===== src/rtl/fpu_result_fifo_if.sv =====
// Handshake bundle between the FPU completion strobe, the result FIFO and its consumer.
// FPU_RES_STATS_EN adds the per-status counters and their clear input.
interface fpu_result_fifo_if #(
    parameter int DEPTH = 8,
    parameter int CNT_W = 16
);
    logic                     res_valid_in;
    logic [31:0]              data_in;
    logic [3:0]               status_in;
    logic                     out_ready;
    logic                     out_valid;
    logic [31:0]              data_out;
    logic [3:0]               status_out;
    logic [$clog2(DEPTH):0]   level;
    logic                     full;
    logic                     lost_out;
    logic                     err_status;
    logic [CNT_W-1:0]         drop_cnt;
`ifdef FPU_RES_STATS_EN
    logic                     stats_clr;
    logic [CNT_W-1:0]         cnt_exact;
    logic [CNT_W-1:0]         cnt_inexact;
    logic [CNT_W-1:0]         cnt_overflow;
    logic [CNT_W-1:0]         cnt_underflow;

    modport master (
        output res_valid_in, data_in, status_in, out_ready, stats_clr,
        input  out_valid, data_out, status_out, level, full, lost_out, err_status, drop_cnt,
               cnt_exact, cnt_inexact, cnt_overflow, cnt_underflow
    );
    modport slave (
        input  res_valid_in, data_in, status_in, out_ready, stats_clr,
        output out_valid, data_out, status_out, level, full, lost_out, err_status, drop_cnt,
               cnt_exact, cnt_inexact, cnt_overflow, cnt_underflow
    );
`else
    modport master (
        output res_valid_in, data_in, status_in, out_ready,
        input  out_valid, data_out, status_out, level, full, lost_out, err_status, drop_cnt
    );
    modport slave (
        input  res_valid_in, data_in, status_in, out_ready,
        output out_valid, data_out, status_out, level, full, lost_out, err_status, drop_cnt
    );
`endif
endinterface


===== src/rtl/fpu_result_fifo.sv =====
// Show-ahead result FIFO behind the FPU: captures {data,status} on each completion strobe.
// Optional per-status statistics counters are enabled by defining FPU_RES_STATS_EN.
module fpu_result_fifo #(
    parameter int DEPTH = 8,
    parameter int CNT_W = 16
) (
    input logic              clock100KHz,
    input logic              reset,
    fpu_result_fifo_if.slave bus
);
    localparam int PW = $clog2(DEPTH);
    localparam int LW = PW + 1;

    logic [DEPTH-1:0][35:0] mem_q, mem_d;
    logic [PW-1:0]          wr_ptr_q, wr_ptr_d, rd_ptr_q, rd_ptr_d;
    logic [LW-1:0]          level_q, level_d;
    logic                   lost_q, lost_d, err_q, err_d;
    logic [CNT_W-1:0]       drop_q, drop_d;
    logic                   push, pop, accept, is_full, one_hot;

    // A zero status is the FPU's idle value, so it never counts as a result.
    assign push    = bus.res_valid_in && (bus.status_in != 4'b0000);
    assign is_full = (level_q == LW'(DEPTH));
    assign pop     = (level_q != '0) && bus.out_ready;
    assign accept  = push && (!is_full || pop);
    assign one_hot = (bus.status_in & (bus.status_in - 4'd1)) == 4'b0000;

    always_comb begin
        mem_d    = mem_q;
        wr_ptr_d = wr_ptr_q;
        rd_ptr_d = rd_ptr_q;
        level_d  = level_q;
        lost_d   = lost_q;
        err_d    = err_q;
        drop_d   = drop_q;
        if (accept) begin
            mem_d[wr_ptr_q] = {bus.status_in, bus.data_in};
            wr_ptr_d        = wr_ptr_q + PW'(1);
            if (!one_hot) err_d = 1'b1;
        end
        if (pop) rd_ptr_d = rd_ptr_q + PW'(1);
        level_d = level_q + LW'(accept) - LW'(pop);
        if (push && !accept) begin
            lost_d = 1'b1;
            if (drop_q != '1) drop_d = drop_q + CNT_W'(1);
        end
    end

    always_ff @(posedge clock100KHz or posedge reset) begin
        if (reset) begin
            mem_q    <= '0;
            wr_ptr_q <= '0;
            rd_ptr_q <= '0;
            level_q  <= '0;
            lost_q   <= 1'b0;
            err_q    <= 1'b0;
            drop_q   <= '0;
        end else begin
            mem_q    <= mem_d;
            wr_ptr_q <= wr_ptr_d;
            rd_ptr_q <= rd_ptr_d;
            level_q  <= level_d;
            lost_q   <= lost_d;
            err_q    <= err_d;
            drop_q   <= drop_d;
        end
    end

    assign bus.out_valid  = (level_q != '0);
    assign bus.data_out   = bus.out_valid ? mem_q[rd_ptr_q][31:0]  : 32'h0;
    assign bus.status_out = bus.out_valid ? mem_q[rd_ptr_q][35:32] : 4'h0;
    assign bus.level      = level_q;
    assign bus.full       = is_full;
    assign bus.lost_out   = lost_q;
    assign bus.err_status = err_q;
    assign bus.drop_cnt   = drop_q;

`ifdef FPU_RES_STATS_EN
    logic [3:0][CNT_W-1:0] cnt_q, cnt_d;

    // Clear wins over a same-edge increment; non-one-hot statuses match no counter.
    always_comb begin
        cnt_d = cnt_q;
        if (bus.stats_clr) begin
            cnt_d = '0;
        end else if (accept) begin
            for (int i = 0; i < 4; i++) begin
                if (bus.status_in == (4'b0001 << i) && cnt_q[i] != '1)
                    cnt_d[i] = cnt_q[i] + CNT_W'(1);
            end
        end
    end

    always_ff @(posedge clock100KHz or posedge reset) begin
        if (reset) cnt_q <= '0;
        else       cnt_q <= cnt_d;
    end

    assign bus.cnt_exact     = cnt_q[0];
    assign bus.cnt_inexact   = cnt_q[1];
    assign bus.cnt_overflow  = cnt_q[2];
    assign bus.cnt_underflow = cnt_q[3];
`endif
endmodule


===== src/flat_wrapper.sv =====
// flat-port wrapper written by rule: the top's interface ports become plain ports
module fpu_result_fifo_flat 
#(
    parameter int DEPTH = 8,
    parameter int CNT_W = 16
)
  (clock100KHz, reset, bus_res_valid_in, bus_data_in, bus_status_in, bus_out_ready, bus_out_valid, bus_data_out, bus_status_out, bus_level, bus_full, bus_lost_out, bus_err_status, bus_drop_cnt);
  fpu_result_fifo_if #(.DEPTH(DEPTH), .CNT_W(CNT_W)) bus_i ();
  input logic clock100KHz;
  input logic reset;
  input wire logic [$bits(bus_i.res_valid_in)-1:0] bus_res_valid_in;
  input wire logic [$bits(bus_i.data_in)-1:0] bus_data_in;
  input wire logic [$bits(bus_i.status_in)-1:0] bus_status_in;
  input wire logic [$bits(bus_i.out_ready)-1:0] bus_out_ready;
  output wire logic [$bits(bus_i.out_valid)-1:0] bus_out_valid;
  output wire logic [$bits(bus_i.data_out)-1:0] bus_data_out;
  output wire logic [$bits(bus_i.status_out)-1:0] bus_status_out;
  output wire logic [$bits(bus_i.level)-1:0] bus_level;
  output wire logic [$bits(bus_i.full)-1:0] bus_full;
  output wire logic [$bits(bus_i.lost_out)-1:0] bus_lost_out;
  output wire logic [$bits(bus_i.err_status)-1:0] bus_err_status;
  output wire logic [$bits(bus_i.drop_cnt)-1:0] bus_drop_cnt;
  assign bus_i.res_valid_in = bus_res_valid_in;
  assign bus_i.data_in = bus_data_in;
  assign bus_i.status_in = bus_status_in;
  assign bus_i.out_ready = bus_out_ready;
  assign bus_out_valid = bus_i.out_valid;
  assign bus_data_out = bus_i.data_out;
  assign bus_status_out = bus_i.status_out;
  assign bus_level = bus_i.level;
  assign bus_full = bus_i.full;
  assign bus_lost_out = bus_i.lost_out;
  assign bus_err_status = bus_i.err_status;
  assign bus_drop_cnt = bus_i.drop_cnt;
  fpu_result_fifo #(.DEPTH(DEPTH), .CNT_W(CNT_W)) u_core (.clock100KHz(clock100KHz), .reset(reset), .bus(bus_i));
endmodule

===== config.mk =====
export PLATFORM = ihp-sg13g2
export DESIGN_NAME = fpu_result_fifo_flat
export DESIGN_NICKNAME = d
export VERILOG_FILES = /design/src/rtl/fpu_result_fifo_if.sv /design/src/rtl/fpu_result_fifo.sv /design/src/flat_wrapper.sv
export SDC_FILE = /design/constraint.sdc
export NUM_CORES = 1
export LEC_CHECK = 0
export ABC_CLOCK_PERIOD_IN_PS = 15500
export BUFFER_PORTS_ARGS = -buffer_cell sg13g2_buf_2
export CORE_ASPECT_RATIO = 0.5
export CORE_MARGIN = 30
export CORE_UTILIZATION = 31
export DETAILED_ROUTE_END_ITERATION = 8
export GPL_ROUTABILITY_DRIVEN = 0
export PLACE_DENSITY = 0.49
export SLEW_MARGIN = 20
export SYNTH_ARGS = -nofsm -noshare
export SYNTH_HDL_FRONTEND = slang
export SYNTH_SLANG_ARGS = --single-unit
export TNS_END_PERCENT = 20

===== constraint.sdc =====
create_clock -name clock100KHz -period 15.5 [get_ports clock100KHz]
set_input_delay 4.65 -clock clock100KHz [delete_from_list [all_inputs] [get_ports clock100KHz]]
set_output_delay 4.65 -clock clock100KHz [all_outputs]
set_load 0.01 [all_outputs]

## Word level (Yosys, flattened, before mapping)

Cells that the tools add are included.

| operators by class | value |
|---|---|
| add/subtract/negate cells | 6 |
| reductions and logical operators | 13 |
| mux-type cells | 7 |
| equality and inequality tests | 2 |
| order comparisons | 3 |
| bitwise operators | 2 |

Operator list:

| operator | number |
|---|---|
| bitwise mux 288 bit | 1 |
| binary-select mux 36 bit (select 3 bit) | 1 |
| demux 36 bit (select 3 bit) | 1 |
| two-way mux 36 bit | 2 |
| two-way mux 32 bit | 1 |
| adder 16 x 1 -> 16 bit (second input constant) | 1 |
| inequality test 16 bit (second input constant) | 1 |
| less-than comparator 3 x 4 -> 1 bit (second input constant) | 2 |
| nonzero test 4 bit | 2 |
| adder 3 x 1 -> 3 bit (second input constant) | 2 |
| logical AND 1 bit | 5 |
| adder 4 x 1 -> 4 bit | 1 |
| AND 4 bit | 1 |
| == test 4 bit (second input constant) | 1 |
| logical NOT 4 bit | 1 |
| two-way mux 4 bit | 1 |
| AND reduction 2 bit | 2 |
| subtractor 4 x 1 -> 4 bit | 1 |
| subtractor 4 x 1 -> 4 bit (second input constant) | 1 |
| >= comparator 3 x 1 -> 1 bit (second input constant) | 1 |
| logical NOT 1 bit | 2 |
| logical OR 1 bit | 1 |
| inverter 1 bit | 1 |

| storage, ports and cells | value |
|---|---|
| output and inout port bits | 60 |
| bits in registers | 316 |
| bits of input ports | 40 |

## Longest topological paths before layout

Gate-level depths: netlist (run 1).

| logic depth | value |
|---|---|
| depth in word-level cells | 7 |
| gate-level depth with buffers | 10 |
| gate-level depth less buffers | 5 |

## Worst setup path after synthesis (run 1)

No wires, ideal clock.

| timing path | value |
|---|---|
| path kind | input-to-reg |
| start point | input bus_status_in[0] |
| end point | register u_core.mem_q[71] in the netlist's numbering |
| path buffers | 5 |
| setup time | 119 ps |
| setup slack | 9732 ps |
| data arrival time | 5649 ps |
| stages | 10 |
| cell sequence | buf_4 > nor4_1 > nand2b_1 > buf_4 > nor2b_2 > buf_4 > and3_1 > buf_8 > buf_8 > mux2_1 |

| on the way | value |
|---|---|
| cells in the longest elaborated chain, start to end | 3 |

Ends and longest elaborated chain:

| item | line | source |
|---|---|---|
| start, declared | flat_wrapper.sv:13 | `input wire logic [$bits(bus_i.status_in)-1:0] bus_status_in;` |
| nonzero test 4 bit | fpu_result_fifo.sv:22 | `assign push = bus.res_valid_in && (bus.status_in != 4'b0000);` |
| logical AND 1 bit | fpu_result_fifo.sv:22 |  |
| logical AND 1 bit | fpu_result_fifo.sv:25 | `assign accept = push && (!is_full \|\| pop);` |
| end signal, assigned | fpu_result_fifo.sv:59 | `mem_q <= mem_d;` |
| end, declared | fpu_result_fifo.sv:14 | `logic [DEPTH-1:0][35:0] mem_q, mem_d;` |

No other way between the ends.
A chain may end at the register's enable or synchronous reset.

## Final worst setup path (run 1)

| timing path | value |
|---|---|
| start point | register u_core.rd_ptr_q[0] |
| end point | output bus_status_out[2] |

| on the way | value |
|---|---|
| cells in the longest elaborated chain, start to end | 3 |

Ends and longest elaborated chain:

| item | line | source |
|---|---|---|
| start, declared | fpu_result_fifo.sv:15 | `logic [PW-1:0] wr_ptr_q, wr_ptr_d, rd_ptr_q, rd_ptr_d;` |
| start signal, assigned | fpu_result_fifo.sv:61 | `rd_ptr_q <= rd_ptr_d;` |
| binary-select mux 36 bit (select 3 bit) | fpu_result_fifo.sv:71 | `assign bus.status_out = bus.out_valid ? mem_q[rd_ptr_q][35:32] : 4'h0;` |
| two-way mux 36 bit | n/a |  |
| two-way mux 4 bit | fpu_result_fifo.sv:71 |  |
| end, declared | flat_wrapper.sv:17 | `output wire logic [$bits(bus_i.status_out)-1:0] bus_status_out;` |

No other way between the ends. The select of a mux whose other input is x is not followed.

==> impl_metrics.tcl, run 1 <==
set metrics [dict create \
    slew-limit-headroom 0.742 \
    n_tap_cell 0 \
    max-cap-violations 0 \
    synth_area_leader_cell "sg13g2_dfrbpq_1" \
    postSynthAreaPerCell_um2 26.8 \
    post-route-worst-setup-slack_ns 8.61 \
    synth_area_mm2 0.0268 \
    grt_start_max_net_pins 9 \
    worstSetupPathType "flip-flop to output pin" \
    yosysWarnings 1 \
    worst_hold_path_type "flip-flop to flip-flop" \
    detail_route.iter0.violations 287 \
    worstSetupStartpointType "flip-flop" \
    antenna-diode-count 0 \
    ctsResizeCount 0 \
    port_buffers 99 \
    placed_cell_areas_mm2 0.0274 \
    ir_drop_mv 1.70 \
    clockRootBuffer "sg13g2_buf_16" \
    filler_cell_count 5092 \
    finalWorstPathRequiredPeriod_ns 6.89 \
    synthDistinctLibCells 30 \
    fanout_violations 0 \
    die_y_um 268 \
    yosys_most_used_dff "sg13g2_dfrbpq_1" \
    clock_tree.htree_level_count 3 \
    yosys_register_bits 316 \
    drc 0 \
    path_clk_slew_ns 0.02 \
    grt_use_total 0.0511 \
    slew_at_the_pin_closest_to_its_max_slew_limit_ns 0.648 \
    post-route-period-util 0.444 \
    power_per_cell_area_mw_per_mm2 115 \
    setup_violations 0 \
    clock_sinks 316 \
    total_nets_after_synthesis 1038 \
    fmaxAchievable_mhz 145 \
    route.detailed.wl_per_inst_um 43.1 \
    clk-insertion-delay-late_ns 0.27 \
    finish.net_count 1217 \
    flow.area_growth_from_synthesis_pct 10.8 \
    detailroute.via_count 8334 \
    cts.repair_timing.setup_buffer_count 0 \
    skew_ns 0.00396 \
    power_mw 3.42 \
    placementRows 54 \
    drive_above_1_share 0.130 \
    ios 100 \
    antenna_found_initial 0 \
    leakage_nw 3670 \
    worstPathRequired_ns 10.85 \
    cts_made_buffers 49 \
    vias_per_cell 7.09 \
    rsz0062_at_grt "no" \
    crit_path_max_fanout 8 \
    seq_area_frac_synth 0.579 \
    start_util 0.316 \
    post_synth_most_frequent_cells "sg13g2_dfrbpq_1 (316), sg13g2_mux2_1 (291), sg13g2_mux4_1 (72)" \
    dpl_worst_slack_ns 8.49 \
    synth_top_cell_area_share 0.579 \
    netlist_top_cells_area "sg13g2_dfrbpq_1 (58%), sg13g2_mux2_1 (20%), sg13g2_mux4_1 (10%), sg13g2_buf_1 (1.7%), sg13g2_buf_8 (1.6%)" \
    core_region_area_mm2 0.0848 \
    yosys.cell_count.top_type "sg13g2_dfrbpq_1" \
    longest_clk_path_bufs 3 \
    drt_pre_antenna_iters 4 \
    synthesis.instances 998 \
    layout.core_utilization 0.350 \
    hold_violations 0 \
    status "complete, no violations" \
    die-width_um 475 \
    sort_of_element_at_the_end_of_the_critical_path "output pin" \
    first_global_vias 9464 \
    holdBufCountCts 0 \
    final_antenna_net_count 0 \
    grt_remaining_overflow 0 \
    detailed_place_hpwl_mm 37.2 \
    timing.setup.tns_ns 0 \
    report.final.slew_viol_count 0 \
    grt_pass1_wl_mm 75.8 \
    arrival_ns 2.24 \
    design_area_mm2 0.0297 \
    route.final.wire_length_mm 50.7 \
    tritoncts_clock_tree "built" \
    floorplan.die_area_mm2 0.127 \
]
report_power, final:
group,switching [mW],internal (mW)
clock network,0.243,0.461
logic,0.367,0.570
registers,0.143,1.63
total,0.753,2.66
layout by cell type (no fill, tap or decap), types with 2 or more instances in the layout:
| cell type | netlist | final |
|---|---|---|
| sg13g2_nand4_1 | 9 | 9 |
| sg13g2_mux2_1 | 291 | 291 |
| sg13g2_and3_1 | 2 | 2 |
| sg13g2_inv_1 | 7 | 7 |
| sg13g2_xor2_1 | 4 | 4 |
| sg13g2_buf_1 | 61 | 136 |
| sg13g2_a21oi_1 | 38 | 38 |
| sg13g2_nand2b_1 | 38 | 38 |
| sg13g2_buf_16 | 0 | 49 |
| sg13g2_nand3b_1 | 2 | 2 |
| sg13g2_xnor2_1 | 17 | 17 |
| sg13g2_nor2b_1 | 2 | 2 |
| sg13g2_a21o_1 | 3 | 3 |
| sg13g2_nor4_1 | 3 | 3 |
| sg13g2_dfrbpq_1 | 316 | 316 |
| sg13g2_and4_1 | 6 | 6 |
| sg13g2_mux4_1 | 72 | 72 |
| sg13g2_o21ai_1 | 3 | 3 |
| sg13g2_nand3_1 | 11 | 11 |
| sg13g2_buf_2 | 9 | 99 |
| sg13g2_nor4_2 | 2 | 2 |
| sg13g2_nand2_1 | 48 | 48 |
| sg13g2_nor2_1 | 8 | 8 |
| sg13g2_nor3_1 | 4 | 4 |
worst max-delay path: stages, from the launching register on:
cell	delay, ns
sg13g2_dfrbpq_1	0.38
sg13g2_buf_1	0.33
sg13g2_buf_1	0.30
sg13g2_buf_1	0.40
sg13g2_mux4_1	0.32
sg13g2_nand2b_1	0.05
sg13g2_a21oi_1	0.07
sg13g2_buf_2	0.12
registers in the layout, indices dropped and copies added, names as in the netlist:
register,cells
u_core.rd_ptr_q,3
u_core.bus.drop_cnt,16
u_core.wr_ptr_q,3
u_core.bus.level,4
u_core.bus.lost_out,1
u_core.mem_q,288
u_core.bus.err_status,1
cell families (layout without fill, tap and decap cells):
family,Yosys count,count (layout),synth area share
AO/OA/AOI/OAI,44,44,0.0153
XOR/XNOR,21,21,0.0114
flip-flops,316,316,0.579
multiplexers,363,363,0.300
AND/OR/NAND/NOR,140,140,0.0477
buffers and inverters,114,292,0.0472
worst paths after layout:
kind                                       start                 endpoint  slack, ns  depth (start not counted)
max                           u_core.rd_ptr_q[0]        bus_status_out[2]       8.61                          7
min                        u_core.bus.err_status    u_core.bus.err_status       0.28                          1
max reg2reg                  u_core.bus.level[2]        u_core.mem_q[189]      13.08                         10
min reg2reg                u_core.bus.err_status    u_core.bus.err_status       0.28                          1
max in group asynchronous                  reset        u_core.mem_q[155]       9.55                          7
min in group asynchronous                  reset  u_core.bus.drop_cnt[10]       4.87                          3
layer usage:
| layer | global-route usage | routed length (µm) | part of all wire | vias up |
|---|---|---|---|---|
| Metal5 | 0 | 4 | 0.000079 | - |
| Metal4 | 0 | 155 | 0.0031 | 3 |
| Metal3 | 0.0832 | 22400 | 0.44 | 38 |
| Metal2 | 0.125 | 28100 | 0.55 | 4002 |
| Metal1 | - | - | - | 4291 |
stage by stage:
stage,hold slack (ns),cells
final,0.279,1176
after global routing,0.295,1176
after CTS,0.281,1176
after detailed placement,0.275,1126
after global placement,0.273,1126
after floorplan,0.288,998
cell type report:
type                            count  area [µm²]  area share
Sequential cell                   316       15500       0.522
Multi-Input combinational cell    568       10000       0.338
Clock buffer                       49        2220      0.0750
Timing Repair Buffer              235        1890      0.0636
Inverter                            7        38.1     0.00128
Clock inverter                      1        10.9    0.000367
No activity file was read; power rests on OpenSTA's default activity.
==> run 2, diff against run 1 <==
ABC_CLOCK_PERIOD_IN_PS = 5670   (was 15500)
PLACE_DENSITY = 0.51   (was 0.49)
clock period = 5.67 ns   (was 15.5 ns; I/O delays follow)
==> run 2 against run 1 <==
Compared with the run above: critical path depth did not move; global-route usage fell by 0.098 points; sequential share of layout area barely moved; wire length fell by 1.5%.
==> impl_metrics.tcl, run 2 (synthesis results as in run 1) <==
set metrics [dict create \
    r2r_setup_slack_ns 3.46 \
    hold_path.startpoint "u_core.bus.err_status" \
    clock_tree.htree_level_count 3 \
    die-width_um 475 \
    dpl.cell_count 1123 \
    final_cells 1173 \
    antenna_found_initial 0 \
    finalWorstPathRequiredPeriod_ns 3.82 \
    arrival_ns 2.12 \
    placed_cell_areas_mm2 0.0274 \
    fmaxAchievable_mhz 262 \
    floorplan.die_area_mm2 0.127 \
    worstPathRequired_ns 3.97 \
    sort_of_element_at_the_end_of_the_critical_path "output pin" \
    drt_pre_antenna_iters 4 \
    clockRootBuffer "sg13g2_buf_16" \
    cts_made_buffers 49 \
    die_y_um 268 \
    drc 0 \
    design_area_mm2 0.0296 \
    clock_sinks 316 \
    fin_worst_hold_slack_ns 0.294 \
    slew_at_the_pin_closest_to_its_max_slew_limit_ns 0.574 \
    placementRows 54 \
    antenna-diode-count 0 \
    grt_pass1_wl_mm 75.5 \
    ir_drop_mv 2.25 \
    hold_violations 0 \
    slew-limit-headroom 0.771 \
    registers.top_by_ff_count "u_core.mem_q" \
    layout.cells.most_common "sg13g2_dfrbpq_1" \
    cts.repair_timing.setup_buffer_count 0 \
    worst_r2r_startpoint "u_core.bus.level[1]" \
    skew_ns 0.00540 \
    setup_violations 0 \
    metal4RoutedLength_um 305 \
    fanout_violations 0 \
    start_util 0.316 \
    route.detailed.wl_per_inst_um 42.6 \
    final_antenna_net_count 0 \
    holdBufCountCts 0 \
    port_buffers 99 \
    layout.cells.most_common_list "sg13g2_dfrbpq_1 (316), sg13g2_mux2_1 (291), sg13g2_buf_1 (132)" \
    post-route-period-util 0.674 \
    first_global_vias 9598 \
    detailed_place_hpwl_mm 37.0 \
    core_region_area_mm2 0.0848 \
    drive_above_1_share 0.132 \
    worst_hold_path_type "flip-flop to flip-flop" \
    leakage_nw 3670 \
    path_clk_slew_ns 0.02 \
    report.final.slew_viol_count 0 \
    max-cap-violations 0 \
    rsz0062_at_grt "no" \
    largest_register_ffs 288 \
    ios 100 \
    worstSetupStartpointType "flip-flop" \
    vias_per_cell 7.04 \
    drt-metal2-wl_mm 27.2 \
    status "complete, no violations" \
    clk-insertion-delay-late_ns 0.27 \
    metal3WireLength_mm 22.4 \
    ctsResizeCount 0 \
    grt_start_max_net_pins 9 \
    detail_route.iter0.violations 258 \
    power_per_cell_area_mw_per_mm2 315 \
    grt_use_total 0.0501 \
    crit_path_max_fanout 8 \
    flow.area_growth_from_synthesis_pct 10.7 \
    route.final.wire_length_mm 49.9 \
    finish.net_count 1214 \
    grt_remaining_overflow 0 \
    tritoncts_clock_tree "built" \
    detailroute.via_count 8262 \
    timing.setup.tns_ns 0 \
    setup.worst_path.start "u_core.rd_ptr_q[0]" \
    n_tap_cell 0 \
    longest_clk_path_bufs 3 \
    worstSetupPathType "flip-flop to output pin" \
]
## run 2: final timing paths
path	to	cells after the start
setup / recovery	bus_data_out[2]	7
hold / removal	u_core.bus.err_status	1
setup reg to reg	u_core.mem_q[78]	8
hold reg to reg	u_core.bus.err_status	1
max in group asynchronous	u_core.mem_q[150]	7
min in group asynchronous	u_core.bus.level[1]	2
## run 2: critical path, cell delays in order (launching register included)
cell	delay (ns)
sg13g2_dfrbpq_1	0.29
sg13g2_buf_1	0.29
sg13g2_buf_2	0.26
sg13g2_buf_1	0.40
sg13g2_mux4_1	0.34
sg13g2_nand2_1	0.06
sg13g2_a21oi_1	0.10
sg13g2_buf_2	0.12
## run 2: where the power goes
part / switching [mW] / internal, mW
registers: 0.383 / 4.46
clock network: 0.655 / 1.26
logic: 1.01 / 1.56
total: 2.05 / 7.28
## run 2: metal layers
layer,share of wire,up-vias,GRT usage
Metal1,-,4274,-
Metal2,0.54,3937,0.121
Metal3,0.45,49,0.0834
Metal4,0.0061,2,0.000163
Metal5,0.000040,-,0
## run 2: final cells by class
cell class | count | area [µm²]
Fill cell | 5082 | 55100
Timing Repair Buffer | 232 | 1870
Multi-Input combinational cell | 568 | 10000
Clock buffer | 49 | 2220
Clock inverter | 1 | 10.9
Sequential cell | 316 | 15500
Inverter | 7 | 39.9
## run 2: per-stage QoR
step	utilization	power, mW	setup slack, ns
2_1_floorplan	-	6.75	1.07
3_3_place_gp	0.323	7.46	1.99
3_5_place_dp	0.323	7.50	1.97
4_1_cts	0.350	9.43	1.73
5_1_grt	0.350	9.75	1.63
6_report	0.350	9.33	1.85
